==> config.mk <==
export PLATFORM = asap7
export DESIGN_NAME = nested_if_decoder
export DESIGN_NICKNAME = d
export VERILOG_FILES = /design/src/rtl/nested_if_decoder.sv
export SDC_FILE = /design/constraint.sdc
export NUM_CORES = 1
export LEC_CHECK = 0
export BUFFER_PORTS_ARGS = -buffer_cell BUFx4_ASAP7_75t_R
export CAP_MARGIN = 20
export CORE_AREA = 1 1 7.2 8.6
export CORNER = WC
export DETAILED_ROUTE_END_ITERATION = 8
export DIE_AREA = 0 0 8.2 9.6
export GPL_TIMING_DRIVEN = 0
export PLACE_DENSITY = 0.71
export SLEW_MARGIN = 20
export SYNTH_ARGS = -nofsm -noshare
export SYNTH_HDL_FRONTEND = slang
export SYNTH_SLANG_ARGS = --single-unit
==> constraint.sdc <==
# times in ps, capacitances in fF
create_clock -name clock -period 370 [get_ports clock]
set_clock_uncertainty 10 [all_clocks]
set_input_delay 37 -clock clock [delete_from_list [all_inputs] [get_ports clock]]
set_output_delay 37 -clock clock [all_outputs]
set_load 2 [all_outputs]
==> src/rtl/nested_if_decoder.sv <==
// Serial line-symbol decoder: assembles MSB-first bit symbols into WIDTH-bit words
// and holds each word until the consumer handshakes. It also flags illegal symbols and dropped bits.
module nested_if_decoder #(
    parameter int WIDTH = 8,
    parameter int ERRW  = 4
) (
    input  logic             clock,
    input  logic             reset,
    input  logic [1:0]       b,
    output logic [WIDTH-1:0] data,
    output logic             valid,
    input  logic             ready,
    output logic             err,
    output logic             overrun,
    output logic [ERRW-1:0]  err_count
);

    localparam int CW = $clog2(WIDTH + 1);
    localparam logic [CW-1:0] LAST = CW'(WIDTH - 1);
    localparam logic [CW-1:0] FULL = CW'(WIDTH);

    typedef enum logic [1:0] {IDLE, SHIFT, HOLD} state_t;

    state_t           state;
    logic [WIDTH-1:0] sreg;
    logic [CW-1:0]    cnt;

    logic is_bit;
    logic is_illegal;
    logic bit_val;

    assign is_bit     = b[1];
    assign is_illegal = (b == 2'd1);
    assign bit_val    = b[1] & ~b[0];

    function automatic logic [ERRW-1:0] sat_inc(input logic [ERRW-1:0] v);
        return (&v) ? v : v + 1'b1;
    endfunction

    always_ff @(posedge clock) begin
        if (!reset) begin
            state     <= IDLE;
            sreg      <= '0;
            cnt       <= '0;
            data      <= '0;
            valid     <= 1'b0;
            err       <= 1'b0;
            overrun   <= 1'b0;
            err_count <= '0;
        end else begin
            err     <= is_illegal;
            overrun <= 1'b0;
            if (is_illegal)
                err_count <= sat_inc(err_count);

            case (state)
                IDLE: begin
                    if (is_bit) begin
                        sreg  <= {{(WIDTH-1){1'b0}}, bit_val};
                        cnt   <= CW'(1);
                        state <= SHIFT;
                    end
                end
                SHIFT: begin
                    if (is_bit) begin
                        if (cnt == LAST) begin
                            data  <= {sreg[WIDTH-2:0], bit_val};
                            valid <= 1'b1;
                            cnt   <= FULL;
                            state <= HOLD;
                        end else begin
                            sreg <= {sreg[WIDTH-2:0], bit_val};
                            cnt  <= cnt + 1'b1;
                        end
                    end else begin
                        // Idle aborts and illegal symbols both drop the partial word silently.
                        sreg  <= '0;
                        cnt   <= '0;
                        state <= IDLE;
                    end
                end
                HOLD: begin
                    if (ready) begin
                        valid <= 1'b0;
                        if (is_bit) begin
                            sreg  <= {{(WIDTH-1){1'b0}}, bit_val};
                            cnt   <= CW'(1);
                            state <= SHIFT;
                        end else begin
                            sreg  <= '0;
                            cnt   <= '0;
                            state <= IDLE;
                        end
                    end else if (is_bit) begin
                        overrun <= 1'b1;
                    end
                end
                default: begin
                    state <= IDLE;
                    valid <= 1'b0;
                    cnt   <= '0;
                end
            endcase
        end
    end

endmodule

==> asap7_excerpts/config.mk <==
# Excerpt of asap7/config.mk
# A value set with ?= is a default, which the design's own settings replace.
export DONT_USE_CELLS          = *x1p*_ASAP7* *xp*_ASAP7*
export DONT_USE_CELLS          += SDF* ICG*
export PLACE_DENSITY ?= 0.60
export MIN_ROUTING_LAYER       ?= M2
export MIN_CLK_ROUTING_LAYER   ?= M4
export MAX_ROUTING_LAYER       ?= M7
==> asap7_excerpts/tech.lef <==
# Excerpt of asap7/lef/asap7_tech_1x_201209.lef
LAYER M2
  TYPE ROUTING ;
  DIRECTION HORIZONTAL ;
  WIDTH 0.018 ;
  PITCH 0.045 0.036 ;
END M2
LAYER M3
  TYPE ROUTING ;
  DIRECTION VERTICAL ;
  PITCH 0.036 ;
  WIDTH 0.018 ;
END M3
LAYER M4
  TYPE ROUTING ;
  DIRECTION HORIZONTAL ;
  PITCH 0.048 ;
  WIDTH 0.024 ;
END M4
LAYER M5
  TYPE ROUTING ;
  DIRECTION VERTICAL ;
  PITCH 0.048 ;
  WIDTH 0.024 ;
END M5
LAYER M6
  TYPE ROUTING ;
  DIRECTION HORIZONTAL ;
  PITCH 0.064 ;
  WIDTH 0.032 ;
END M6
LAYER M7
  TYPE ROUTING ;
  DIRECTION VERTICAL ;
  PITCH 0.064 ;
  WIDTH 0.032 ;
  TYPE ROUTING ;
  DIRECTION VERTICAL ;
END M7
# Excerpt of asap7/lef/asap7sc7p5t_28_R_1x_220121a.lef
SITE asap7sc7p5t
  CLASS CORE ;
  SIZE 0.054 BY 0.270 ;
END asap7sc7p5t
==> asap7_excerpts/setRC.tcl <==
# Excerpt of asap7/setRC.tcl
# kohm/um and fF/um, for estimates until the routed wires are extracted.
set_layer_rc -layer M2 -resistance 4.62311E-02 -capacitance 1.84542E-01
set_layer_rc -layer M3 -resistance 3.63251E-02 -capacitance 1.53955E-01
set_layer_rc -layer M4 -resistance 2.03083E-02 -capacitance 1.89434E-01
set_layer_rc -layer M5 -resistance 1.93005E-02 -capacitance 1.71593E-01
set_layer_rc -layer M6 -resistance 1.18619E-02 -capacitance 1.76146E-01
set_layer_rc -layer M7 -resistance 1.25311E-02 -capacitance 1.47030E-01
set_wire_rc -signal -resistance 3.23151E-02 -capacitance 1.73323E-01
set_wire_rc -clock -resistance 5.13971E-02 -capacitance 1.44549E-01
==> asap7_excerpts/cells.lib <==
/* An excerpt, not the whole library; the values are those that the flow read. It holds, for a
   selection of cell families, the type with the most total area after synthesis (run 1). Some cells
   of the worst setup path after layout (run 1) are included. Some of that path's arcs have their
   delay table, with only the index points near the path's slews and loads. Where several tables fit
   an arc's edges, the slowest sets its delay; tables that set no delay on this path are left out.
   The other tables are samples, cut to their first index points. Units and nominal conditions, the
   same in each file, are given once. Other cells, attributes and tables are omitted. */
/* asap7/lib/NLDM/asap7sc7p5t_AO_RVT_SS_nldm_211120.lib.gz */
library (asap7sc7p5t_AO_RVT_SS_nldm_211120) {
  delay_model : table_lookup;
  capacitive_load_unit (1,ff);
  leakage_power_unit : "1pW";
  time_unit : "1ps";
  voltage_unit : "1V";
  nom_temperature : 100;
  nom_voltage : 0.63;
  operating_conditions (PVT_0P63V_100C) {
    process : 1;
    temperature : 100;
    voltage : 0.63;
  }
  lu_table_template (delay_template_7x7_x1) {
    variable_1 : input_net_transition;
    variable_2 : total_output_net_capacitance;
  }
  cell (AO21x1_ASAP7_75t_R) {
    area : 0.08748;
    leakage_power () {
      value : 1595.57;
    }
    pin (Y) {
      direction : output;
      function : "(A1 * A2) + (B)";
      timing () {
        related_pin : "B";
        timing_sense : positive_unate;
        timing_type : combinational;
        when : "(!A1 * A2)";
        cell_fall (delay_template_7x7_x1) {
          index_1 ("5, 10, 20, 40");
          index_2 ("0.72, 1.44");
          values ( \
            "31.2939, 35.9284", \
            "32.5565, 37.1781", \
            "34.9007, 39.5338", \
            "39.6074, 44.2429" \
          );
        }
      }
    }
    pin (A1) {
      direction : input;
      capacitance : 0.514506;
    }
    pin (A2) {
      direction : input;
      capacitance : 0.528252;
    }
    pin (B) {
      direction : input;
      capacitance : 0.529141;
    }
  }
}
/* asap7/lib/NLDM/asap7sc7p5t_INVBUF_RVT_SS_nldm_220122.lib.gz */
library (asap7sc7p5t_INVBUF_RVT_SS_nldm_211120) {
  cell (BUFx6f_ASAP7_75t_R) {
    area : 0.1458;
    leakage_power () {
      value : 5657.71;
    }
    pin (Y) {
      direction : output;
      function : "A";
    }
    pin (A) {
      direction : input;
      capacitance : 1.11924;
    }
  }
  cell (INVx1_ASAP7_75t_R) {
    area : 0.04374;
    leakage_power () {
      value : 707.158;
    }
    pin (Y) {
      direction : output;
      function : "!A";
    }
    pin (A) {
      direction : input;
      capacitance : 0.578766;
    }
  }
}
/* asap7/lib/NLDM/asap7sc7p5t_OA_RVT_SS_nldm_211120.lib.gz */
library (asap7sc7p5t_OA_RVT_SS_nldm_211120) {
  cell (OA211x2_ASAP7_75t_R) {
    area : 0.11664;
    leakage_power () {
      value : 2244.72;
    }
    pin (Y) {
      direction : output;
      function : "(A1 * B * C) + (A2 * B * C)";
    }
    pin (A1) {
      direction : input;
      capacitance : 0.452518;
    }
    pin (A2) {
      direction : input;
      capacitance : 0.481403;
    }
    pin (B) {
      direction : input;
      capacitance : 0.364942;
    }
    pin (C) {
      direction : input;
      capacitance : 0.375156;
    }
  }
}
/* asap7/lib/NLDM/asap7sc7p5t_SEQ_RVT_SS_nldm_220123.lib */
library (asap7sc7p5t_SEQ_RVT_SS_nldm_220123) {
  lu_table_template (delay_template_7x7) {
    variable_1 : input_net_transition;
    variable_2 : total_output_net_capacitance;
  }
  power_lut_template (passive_power_template_7x1) {
    variable_1 : input_transition_time;
  }
  cell (DFFHQNx1_ASAP7_75t_R) {
    area : 0.2916;
    leakage_power () {
      value : 3148.24;
    }
    pin (QN) {
      direction : output;
      function : "IQN";
      timing () {
        related_pin : "CLK";
        timing_sense : non_unate;
        timing_type : rising_edge;
        cell_fall (delay_template_7x7) {
          index_1 ("40, 80, 160");
          index_2 ("0.72, 1.44, 2.88");
          values ( \
            "81.2066, 89.5065, 102.591", \
            "91.8459, 100.137, 113.216", \
            "106.723, 115.02, 128.135" \
          );
        }
      }
    }
    pin (CLK) {
      direction : input;
      capacitance : 0.446638;
      internal_power () {
        when : "(!D * !QN)";
        fall_power (passive_power_template_7x1) {
          index_1 ("5, 10");
          values ( \
            "0.451302, 0.449199" \
          );
        }
      }
    }
    pin (D) {
      direction : input;
      capacitance : 0.524726;
    }
    ff (IQN,IQNN) {
      clocked_on : "CLK";
      next_state : "!D";
    }
  }
}
/* asap7/lib/NLDM/asap7sc7p5t_SIMPLE_RVT_SS_nldm_211120.lib.gz */
library (asap7sc7p5t_SIMPLE_RVT_SS_nldm_211120) {
  lu_table_template (delay_template_7x7_x1) {
    variable_1 : input_net_transition;
    variable_2 : total_output_net_capacitance;
  }
  cell (AND4x1_ASAP7_75t_R) {
    area : 0.10206;
    pin (Y) {
      direction : output;
      function : "(A * B * C * D)";
      timing () {
        related_pin : "A";
        timing_sense : positive_unate;
        timing_type : combinational;
        cell_fall (delay_template_7x7_x1) {
          index_1 ("10, 20");
          index_2 ("0.72, 1.44");
          values ( \
            "22.4108, 26.4043", \
            "25.9846, 29.9849" \
          );
        }
      }
    }
    pin (A) {
      direction : input;
      capacitance : 0.553061;
    }
    pin (B) {
      direction : input;
      capacitance : 0.510941;
    }
    pin (C) {
      direction : input;
      capacitance : 0.507309;
    }
    pin (D) {
      direction : input;
      capacitance : 0.526481;
    }
  }
  cell (OR3x1_ASAP7_75t_R) {
    area : 0.08748;
    pin (Y) {
      direction : output;
      function : "(A) + (B) + (C)";
      timing () {
        related_pin : "B";
        timing_sense : positive_unate;
        timing_type : combinational;
        cell_fall (delay_template_7x7_x1) {
          index_1 ("20, 40");
          index_2 ("1.44, 2.88");
          values ( \
            "51.1394, 60.1678", \
            "55.5064, 64.4964" \
          );
        }
      }
    }
    pin (A) {
      direction : input;
      capacitance : 0.549179;
    }
    pin (B) {
      direction : input;
      capacitance : 0.510903;
    }
    pin (C) {
      direction : input;
      capacitance : 0.511424;
    }
  }
}
Word level (Yosys, flattened, before mapping)
Index checks and enable logic that the tools add are counted.
{"block": "word_totals", "word_cells": 59, "n_memories": 0, "latch_bits": 0, "ram_bits": 0, "in_bits": 5, "regBits": 28, "output_inout_bits": 15, "rom_bits": 0}
{"block": "classes", "addsub": 2, "div_mod_pow": 0, "n_mul": 0, "shift": 0, "muxes": 23, "reduce_logical": 10, "n_bitwise": 6, "eq_ne": 10, "order_cmp": 0}
{"op": "two-way mux 7 bit", "count": 4}
{"op": "case mux 7 bit (3 select lines)", "count": 1}
{"op": "two-way mux 4 bit", "count": 4}
{"op": "case mux 4 bit (3 select lines)", "count": 1}
{"op": "AND reduction 4 bit", "count": 3}
{"op": "adder 4 x 1 -> 4 bit, second input constant", "count": 2}
{"op": "two-way mux 2 bit", "count": 4}
{"op": "inequality test 2 bit, second input constant", "count": 4}
{"op": "two-way mux 1 bit", "count": 7}
{"op": "inequality test 3 bit, second input constant", "count": 2}
{"op": "case mux 2 bit (3 select lines)", "count": 1}
{"op": "AND reduction 3 bit", "count": 2}
{"op": "NOT 1 bit", "count": 5}
{"op": "equality test 2 x 1 -> 1 bit, second input constant", "count": 2}
{"op": "equality test 4 x 3 -> 1 bit, second input constant", "count": 1}
{"op": "AND reduction 2 bit", "count": 2}
{"op": "case mux 1 bit (3 select lines)", "count": 1}
{"op": "nonzero test 3 bit", "count": 1}
{"op": "OR reduction 3 bit", "count": 1}
{"op": "equality test 2 bit, second input constant", "count": 1}
{"op": "logical NOT 2 bit", "count": 1}
{"op": "AND 1 bit", "count": 1}

Depth between registers and ports, before layout
Gate-level depths: netlist (run 1).
{"block": "logic_depth", "depth_word": 5, "depth_mapped": 7, "ltp_nobuf": 4}

Worst setup path after synthesis (run 1)
Ideal clock, no wire load.
{"block": "synth_timing", "kind": "reg-to-reg", "from": "register cnt[0]", "to": "register data[4]", "required_time_ps": 333.2, "n_path_buf": 2, "setup_slack_ps": -28.4, "t_arrival_ps": 361.6, "path_stages_with_launch": 7, "synth_period_minus_slack_ps": 398.4, "path_cell_list": "DFFHQNx1 > OR3x1 > OR4x1 > BUFx6f > NAND2x1 > OA211x2 > BUFx6f"}
{"block": "synth_via", "elab_chain_cells": 2}
{"item": "from (decl)", "line_no": "26", "rtl": "logic [CW-1:0] cnt;"}
{"item": "from (signal assigned)", "line_no": "73", "rtl": "cnt <= cnt + 1'b1;"}
{"item": "equality test 4 x 3 -> 1 bit", "line_no": "66", "rtl": "if (cnt == LAST) begin"}
{"item": "AND reduction 3 bit (no line)"}
{"item": "to (signal assigned)", "line_no": "67", "rtl": "data <= {sreg[WIDTH-2:0], bit_val};"}
{"item": "to (decl)", "line_no": "10", "rtl": "output logic [WIDTH-1:0] data,"}
No other way between the ends.
A chain may end at the register's enable or synchronous reset.

Final worst setup path (run 1)
{"block": "layout_timing", "from": "register cnt[0]", "to": "register sreg[1]"}
{"block": "layout_via", "elab_chain_cells": 3}
{"item": "equality test 4 x 3 -> 1 bit", "line_no": "66"}
{"item": "inequality test 3 bit (no line)"}
{"item": "AND reduction 4 bit (no line)"}
{"item": "to (signal assigned)", "line_no": "59", "rtl": "sreg <= {{(WIDTH-1){1'b0}}, bit_val};"}
{"item": "to (signal assigned)", "line_no": "72", "rtl": "sreg <= {sreg[WIDTH-2:0], bit_val};"}
{"item": "to (signal assigned)", "line_no": "86", "rtl": "sreg <= {{(WIDTH-1){1'b0}}, bit_val};"}
{"item": "to (decl)", "line_no": "25", "rtl": "logic [WIDTH-1:0] sreg;"}
No other way between the ends.

Cells and area after synthesis (run 1), for the excerpt's cell types
{"cell": "DFFHQNx1", "count": 28, "total_area_um2": 8.165}
{"cell": "OA211x2", "count": 14, "total_area_um2": 1.633}
{"cell": "INVx1", "count": 33, "total_area_um2": 1.443}
{"cell": "BUFx6f", "count": 9, "total_area_um2": 1.312}
{"cell": "AO21x1", "count": 14, "total_area_um2": 1.225}
{"cell": "AND4x1", "count": 7, "total_area_um2": 0.714}
{"cell": "OR3x1", "count": 5, "total_area_um2": 0.437}
{"cell": "other types (14)", "count": 56, "total_area_um2": 5.161}
{"cell": "total", "count": 166, "total_area_um2": 20.091}

Worst setup path after layout (run 1), arc by arc
Extracted parasitics: loads include the wires, and delays are computed at the effective capacitance, not at the whole load.
{"block": "layout_path_start", "kind": "reg-to-reg", "launch_clk_at_ps": 76.5}
{"cell": "DFFHQNx1", "arc": "CLK -> QN", "edges": "rise -> fall", "input_wire_delay_ps": 0.0, "input_transition_ps": 71.4, "fanout": 2, "load_cap_fF": 1.27, "arc_delay_ps": 95.9}
{"cell": "OR3x1", "arc": "B -> Y", "edges": "fall -> fall", "input_wire_delay_ps": 0.1, "input_transition_ps": 37.6, "fanout": 2, "load_cap_fF": 1.51, "arc_delay_ps": 55.3}
{"cell": "BUFx3", "arc": "A -> Y", "edges": "fall -> fall", "input_wire_delay_ps": 0.1, "input_transition_ps": 27.0, "fanout": 4, "load_cap_fF": 2.46, "arc_delay_ps": 34.9}
{"cell": "OR4x2", "arc": "C -> Y", "edges": "fall -> fall", "input_wire_delay_ps": 0.2, "input_transition_ps": 16.1, "fanout": 5, "load_cap_fF": 4.46, "arc_delay_ps": 85.1}
{"cell": "BUFx3", "arc": "A -> Y", "edges": "fall -> fall", "input_wire_delay_ps": 0.4, "input_transition_ps": 45.8, "fanout": 2, "load_cap_fF": 1.26, "arc_delay_ps": 38.1}
{"cell": "AND4x1", "arc": "A -> Y", "edges": "fall -> fall", "input_wire_delay_ps": 0.1, "input_transition_ps": 12.8, "fanout": 1, "load_cap_fF": 0.68, "arc_delay_ps": 23.2}
{"cell": "AO21x1", "arc": "B -> Y", "edges": "fall -> fall", "input_wire_delay_ps": 0.1, "input_transition_ps": 12.7, "fanout": 1, "load_cap_fF": 0.76, "arc_delay_ps": 33.4}
{"block": "layout_capture", "t_arrival_ps": 443.4, "required_time_ps": 437.0, "setup_slack_ps": -6.4}

==> out/results.ini, run 1 <==
[timing]
relSlewSlack_pct = 72.9
timing.fmax_ghz = 2.66
setup_violations = 10
rsz0062_at_grt = true
min_period_ps = 376
maxSlewViolCount = 0
hold_viol = 0
worstMarginPinSlew_ps = 86.8
period_share_pct = 102
fin_tns_setup_ps = -25.8
layout_setup_ws_ps = -6.38

[cells_and_area]
final_area_um2 = 24.3
fillers = 263
syn_to_final_growth_pct = 21.1
n_antenna_cell = 0
final_nets = 205
drive_above_1_share_pct = 45.5

[logic_synthesis]
ys_top_cells_by_area = DFFHQNx1, OA211x2, INVx1, BUFx6f, AO21x1
post-synth-top-count-cell = INVx1
yosysWarnings = 1
synthArstFlopShare_pct = 0
yosysTopAreaCellShare_pct = 40.6
ys_types = 21
syn_nets = 171
synthesis.area_um2 = 20.1
synth_cells = 166
ys_ff_latch = 28
synth.top_cells.by_count = INVx1, DFFHQNx1, AO21x1, OA211x2, BUFx2
yosysTopAreaCell = DFFHQNx1
yosysSeqAreaShare_pct = 40.6
synth_ff_type = DFFHQNx1
postSynthAreaPerCell_um2 = 0.121

[setup_path]
slowest_delay_ps = 96
crit_family = simple AND/OR/NAND/NOR gates
crit_path_frequent_cell = BUFx3
crit_buf_inv = 2
startpoint_type = flop
cp_slowest_cell = DFFHQNx1
crit_start = cnt[0]$_SDFFE_PN0P_
end_kind = flop
critPathRequiredTime_ps = 437
path_cells = OR3x1 > BUFx3 > OR4x2 > BUFx3 > AND4x1 > AO21x1
critical_path_class = flop to flop
reg2reg_from = cnt[0]$_SDFFE_PN0P_
arrival_ps = 443
path_max_fanout = 5

[detailed_routing]
routed_wl_um = 330
vias = 1391
drt_iter0_drc = 18
first_pass_iters = 2
vias_per_cell = 5.52
drcViolationCount = 0
ant_nets = 0
wl_per_cell_um = 1.31

[pwr]
combPwrFrac_pct = 10.5
switching_share_pct = 24.1
sequentialPowerShare_pct = 65.4
pwr-share-clk_pct = 24.0
leakage_nw = 380
internal-power_mw = 0.0828
p_sw_mw = 0.0264
power_density_nw_per_um2 = 4500
ir_drop_mv = 1.29

[placement]
gp_congestion = 0.510
dpl.hpwl_um = 240
placed_cell_area_um2 = 23.5
portBuffers = 17

[floorplanning]
start_util_pct = 44.8
coreArea_um2 = 44.9
die_h_um = 9.60
num_io_pins = 20
fp.dieW_um = 8.20
die-area_um2 = 78.7
rows = 27

[clocking]
htreeDepth = 1
clockRootBuffer = BUFx2
cts_made_buffers = 3
cts_buffer_depth = 2
cts_tree = done
clock_latency_ps = 76
cts.sinks = 28
clk_pin_slew_ps = 71

[grt]
grt_overflow = 0
grt_pass1_wl_um = 542
grt_pass1_vias = 1316
grt_usage_pct = 5.31
grt_start_max_net_pins = 15

[run]
cap_violations = 0

[status]
status = complete, but fails checks
violations = negative setup slack

[worst_hold_path]
worstHoldPathType = primary input to flop
worstHoldStart = b[1]

-- worst min-delay path: stages --
cell	delay [ps]
BUFx2	36
AND3x1	30
BUFx2	26
-- routing by layer --
layer	up-vias	wire, um	GRT usage, %
M1	596	-	-
M2	738	129	10.7
M3	43	175	11.8
M4	14	15	1.69
M5	0	8	1.46
M6	0	0	0
M7	-	0	0
-- placed cells by master, fill, tap and decap left out, types with 4 or more instances in the layout --
cell type,instances
AND2x2,10
AND4x1,7
AO21x1,14
BUFx2,28
BUFx4,17
BUFx6f,5
DFFHQNx1,28
INVx1,32
NAND2x1,10
OA211x2,14
OA21x2,4
OR3x1,5
-- stage by stage --
stage	worst slack [ps]	hold slack, ps	utilization (%)	instances	power [mW]
floorplan	-27.3	32.0	-	166	0.0828
global placement	-49.0	73.5	52.3	237	0.0851
detailed placement	-51.7	74.3	52.3	237	0.0853
CTS	-5.01	1.24	53.3	247	0.110
global route	-12.7	7.31	54.2	252	0.112
finish	-6.38	9.39	54.2	252	0.110
-- cell families after synthesis --
family,count (synthesis),share of synthesized area (%)
buffers and inverters,54,18.1
AND/OR/NAND/NOR,45,20.9
flip-flops,28,40.6
AO/OA/AOI/OAI,39,20.4
-- power groups by stage --
stage,sequential (mW),clock (mW),combinational (mW)
floorplan,0.0748,0,0.00797
global placement,0.0749,0,0.0102
detailed placement,0.0749,0,0.0104
CTS,0.0717,0.0266,0.0115
global route,0.0718,0.0281,0.0121
finish,0.0717,0.0263,0.0115
-- registers in the layout, summed over array words and instances, names as in the netlist --
signal and cells:
data 8, sreg 7, cnt 4, err_count 4, state 2, err 1, overrun 1, valid 1
-- what timing repair did --
action,4_1_cts,5_1_grt
setup endpoints to repair,17,15
endpoints found under the hold margin,6,1
pin swaps,9,4
hold buffers,4,1
setup buffers,7,4
cloned,1,0
gates resized for setup,4,1
-- final timing paths --
kind / end / slack [ps] / depth (start not counted)
worst max-delay path: sreg[1]$_SDFFE_PN0P_ / -6 / 6
worst min-delay path: state[0]$_SDFFE_PN0P_ / 9 / 3
worst max register to register: sreg[1]$_SDFFE_PN0P_ / -6 / 6
worst min register to register: err_count[3]$_SDFFE_PN0P_ / 74 / 1
-- final cells by class --
| type | count | area (um^2) | area share [%] |
|---|---|---|---|
| Timing Repair Buffer | 34 | 3.02 | 12.4 |
| Tap cell | 54 | 1.57 | 6.47 |
| Multi-Input combinational cell | 84 | 8.37 | 34.4 |
| Inverter | 33 | 1.46 | 5.99 |
| Sequential cell | 28 | 8.16 | 33.6 |
| Clock buffer | 3 | 0.219 | 0.899 |
| Buffer | 16 | 1.53 | 6.29 |
Note: power is estimated with default switching activity, not from simulation.
==> run 2, diff against run 1 <==
Settings changed: CORE_AREA 1 1 7.2 8.6 to 1 1 8.6 10.3, CTS_BUF_LIST from default to BUFx16f_ASAP7_75t_R, DIE_AREA 0 0 8.2 9.6 to 0 0 9.6 11.3, PLACE_DENSITY 0.71 to 0.53.
==> run 2 against run 1 <==
  * Fmax up 2.5%
  * Final area is 0.18% higher
  * Critical path depth fell by 1
  * The run now ends clean
  * Global-route usage is 1.2 points lower
  * Via count decreased by 3.3%
  * Die area grew 38%
  * Highest routed layer unchanged
  * Non-clock buffer count is 13 lower
  * Combinational power down 6%
==> out/results.ini, run 2 (same netlist as run 1, synthesis figures left out) <==
[detailed_routing]
vias = 1345  ; was 1391
drt_iter0_drc = 28  ; was 18
routed_wl_um = 332  ; was 330 um
ant_nets = 0  ; unchanged
drcViolationCount = 0  ; unchanged
first_pass_iters = 2  ; unchanged
vias_per_cell = 5.30  ; was 5.52
wl_per_cell_um = 1.31  ; about the same

[placement]
dpl.hpwl_um = 246  ; was 240 um
portBuffers = 17  ; unchanged
place_ws_ps = -50.6  ; was -51.7 ps
gp_congestion = 0.486  ; was 0.510
placed_cell_area_um2 = 23.9  ; was 23.5 um^2
place_inst = 251  ; was 237

[clocking]
htreeDepth = 1  ; unchanged
cts.sinks = 28  ; unchanged
clockRootBuffer = BUFx16f  ; was BUFx2
cts_made_buffers = 3  ; unchanged
cts_buffer_depth = 2  ; unchanged
cts_tree = done  ; unchanged
clk_pin_slew_ps = 18  ; was 71 ps
clock_latency_ps = 52  ; was 76 ps

[grt]
grt_busiest_layer = M3  ; unchanged
grt_usage_pct = 4.10  ; was 5.31%
grt.m3_usage_pct = 8.72  ; was 11.8%
grt_pass1_wl_um = 560  ; was 542 um
grt_start_max_net_pins = 17  ; was 15
m4_usage_pct = 1.24  ; was 1.69%
m2_usage_pct = 8.06  ; was 10.7%
grt_overflow = 0  ; unchanged
grt_pass1_vias = 1321  ; was 1316

[pwr]
power_density_nw_per_um2 = 6300  ; was 4500 nW/um^2
leakage_nw = 364  ; was 380 nW
ir_drop_mv = 2.12  ; was 1.29 mV
finalPower_mw = 0.154  ; was 0.110 mW

[floorplanning]
die_h_um = 11.3  ; was 9.60 um
start_util_pct = 28.9  ; was 44.8%
die-area_um2 = 108  ; was 78.7 um^2
num_io_pins = 20  ; unchanged
rows = 34  ; was 27
coreArea_um2 = 69.4  ; was 44.9 um^2
fp.dieW_um = 9.60  ; was 8.20 um

[setup_path]
critical_path_class = flop to flop  ; unchanged
worstRegToRegCells = 5  ; was 6
path_max_fanout = 8  ; was 5
critPathRequiredTime_ps = 393  ; was 437 ps
startpoint_type = flop  ; unchanged
arrival_ps = 390  ; was 443 ps
worst_r2r_endpoint = sreg[3]$_SDFFE_PN0P_  ; was sreg[1]$_SDFFE_PN0P_
r2r_setup_slack_ps = 3  ; was -6 ps
end_kind = flop  ; unchanged
reg2reg_from = cnt[0]$_SDFFE_PN0P_  ; unchanged

[worst_hold_path]
worstHoldStart = b[0]  ; was b[1]
hold_depth = 2  ; was 3
whs_endpoint = err$_SDFF_PN0_  ; was state[0]$_SDFFE_PN0P_
worstHoldPathType = primary input to flop  ; unchanged

[timing]
layout_setup_ws_ps = 2.70  ; was -6.38 ps
min_period_ps = 367  ; was 376 ps
period_share_pct = 99.3  ; was 102%
hold_viol = 0  ; unchanged
setup_violations = 0  ; was 10
relSlewSlack_pct = 74.5  ; was 72.9%
maxSlewViolCount = 0  ; unchanged
timing.fmax_ghz = 2.72  ; was 2.66 GHz
rsz0062_at_grt = true  ; unchanged
worstMarginPinSlew_ps = 81.7  ; was 86.8 ps

[cells_and_area]
syn_to_final_growth_pct = 21.3  ; was 21.1%
top_register = data  ; unchanged
final_nets = 192  ; was 205
layout_common_cells = INVx1, DFFHQNx1, BUFx4, BUFx2  ; was INVx1, BUFx2, DFFHQNx1, BUFx4
top_regs = data (8), sreg (7)  ; unchanged
largest_reg_flops = 8  ; unchanged
drive_above_1_share_pct = 41.9  ; was 45.5%
n_antenna_cell = 0  ; unchanged
layoutNonFillerInstCount = 254  ; was 252
layout_commonest_cell = INVx1  ; unchanged
final_area_um2 = 24.4  ; was 24.3 um^2

[status]
status = finished clean  ; was complete, but fails checks

[run]
cap_violations = 0  ; unchanged

[run 2: worst max-delay path by stage]
stage | from | endpoint | slack (ps)
3_5_place_dp | cnt[0]$_SDFFE_PN0P_ | data[4]$_SDFFE_PN0P_ | -51
6_report | cnt[0]$_SDFFE_PN0P_ | sreg[3]$_SDFFE_PN0P_ | 3
2_1_floorplan | cnt[0]$_SDFFE_PN0P_ | data[4]$_SDFFE_PN0P_ | -27
4_1_cts | cnt[0]$_SDFFE_PN0P_ | sreg[3]$_SDFFE_PN0P_ | 0.3
5_1_grt | cnt[0]$_SDFFE_PN0P_ | sreg[3]$_SDFFE_PN0P_ | -7
3_3_place_gp | cnt[0]$_SDFFE_PN0P_ | data[3]$_SDFFE_PN0P_ | -55
[run 2: power by group]
group | internal (mW) | total (mW) | switching [mW]
clock network | 0.0449 | 0.0702 | 0.0253
logic | 0.00466 | 0.0108 | 0.00590
registers | 0.0721 | 0.0727 | 0.000489
total | 0.122 | 0.154 | 0.0317
[run 2: timing repair]
item	in CTS	in global routing
pin swaps	10	7
setup buffers	5	1
cloned	1	0
hold buffers	0	0
gates resized for setup	3	1
endpoints found under the setup margin	17	10
[run 2: layout make-up]
class,instances,area (um^2)
sequential,28,8.16
tap,68,1.98
timing repair buffer,24,2.27
clock buffer,3,0.962
clock inverter,1,0.0729
buffer,13,1.09
multi-input combinational,84,8.37
inverter,33,1.46
fill,368,45.0
[run 2: through the flow]
stage	hold slack, ps	util [%]	setup TNS [ps]
2_1_floorplan	32.0	-	-171
3_3_place_gp	73.7	34.4	-517
3_5_place_dp	73.5	34.4	-484
4_1_cts	15.7	35.6	0
5_1_grt	16.3	35.1	-22.5
6_report	16.8	35.1	0
[run 2: per-layer routing]
| layer | vias up | routed length [um] |
|---|---|---|
| M7 | - | 0 |
| M6 | 0 | 0 |
| M5 | 0 | 15 |
| M4 | 16 | 17 |
| M3 | 35 | 170 |
| M2 | 723 | 128 |
| M1 | 571 | - |
[run 2: critical path: stages (launching register included)]
cell	delay (ps)
DFFHQNx1	80
OR3x1	56
BUFx3	33
OR4x2	92
NAND2x2	39
AO21x1	36
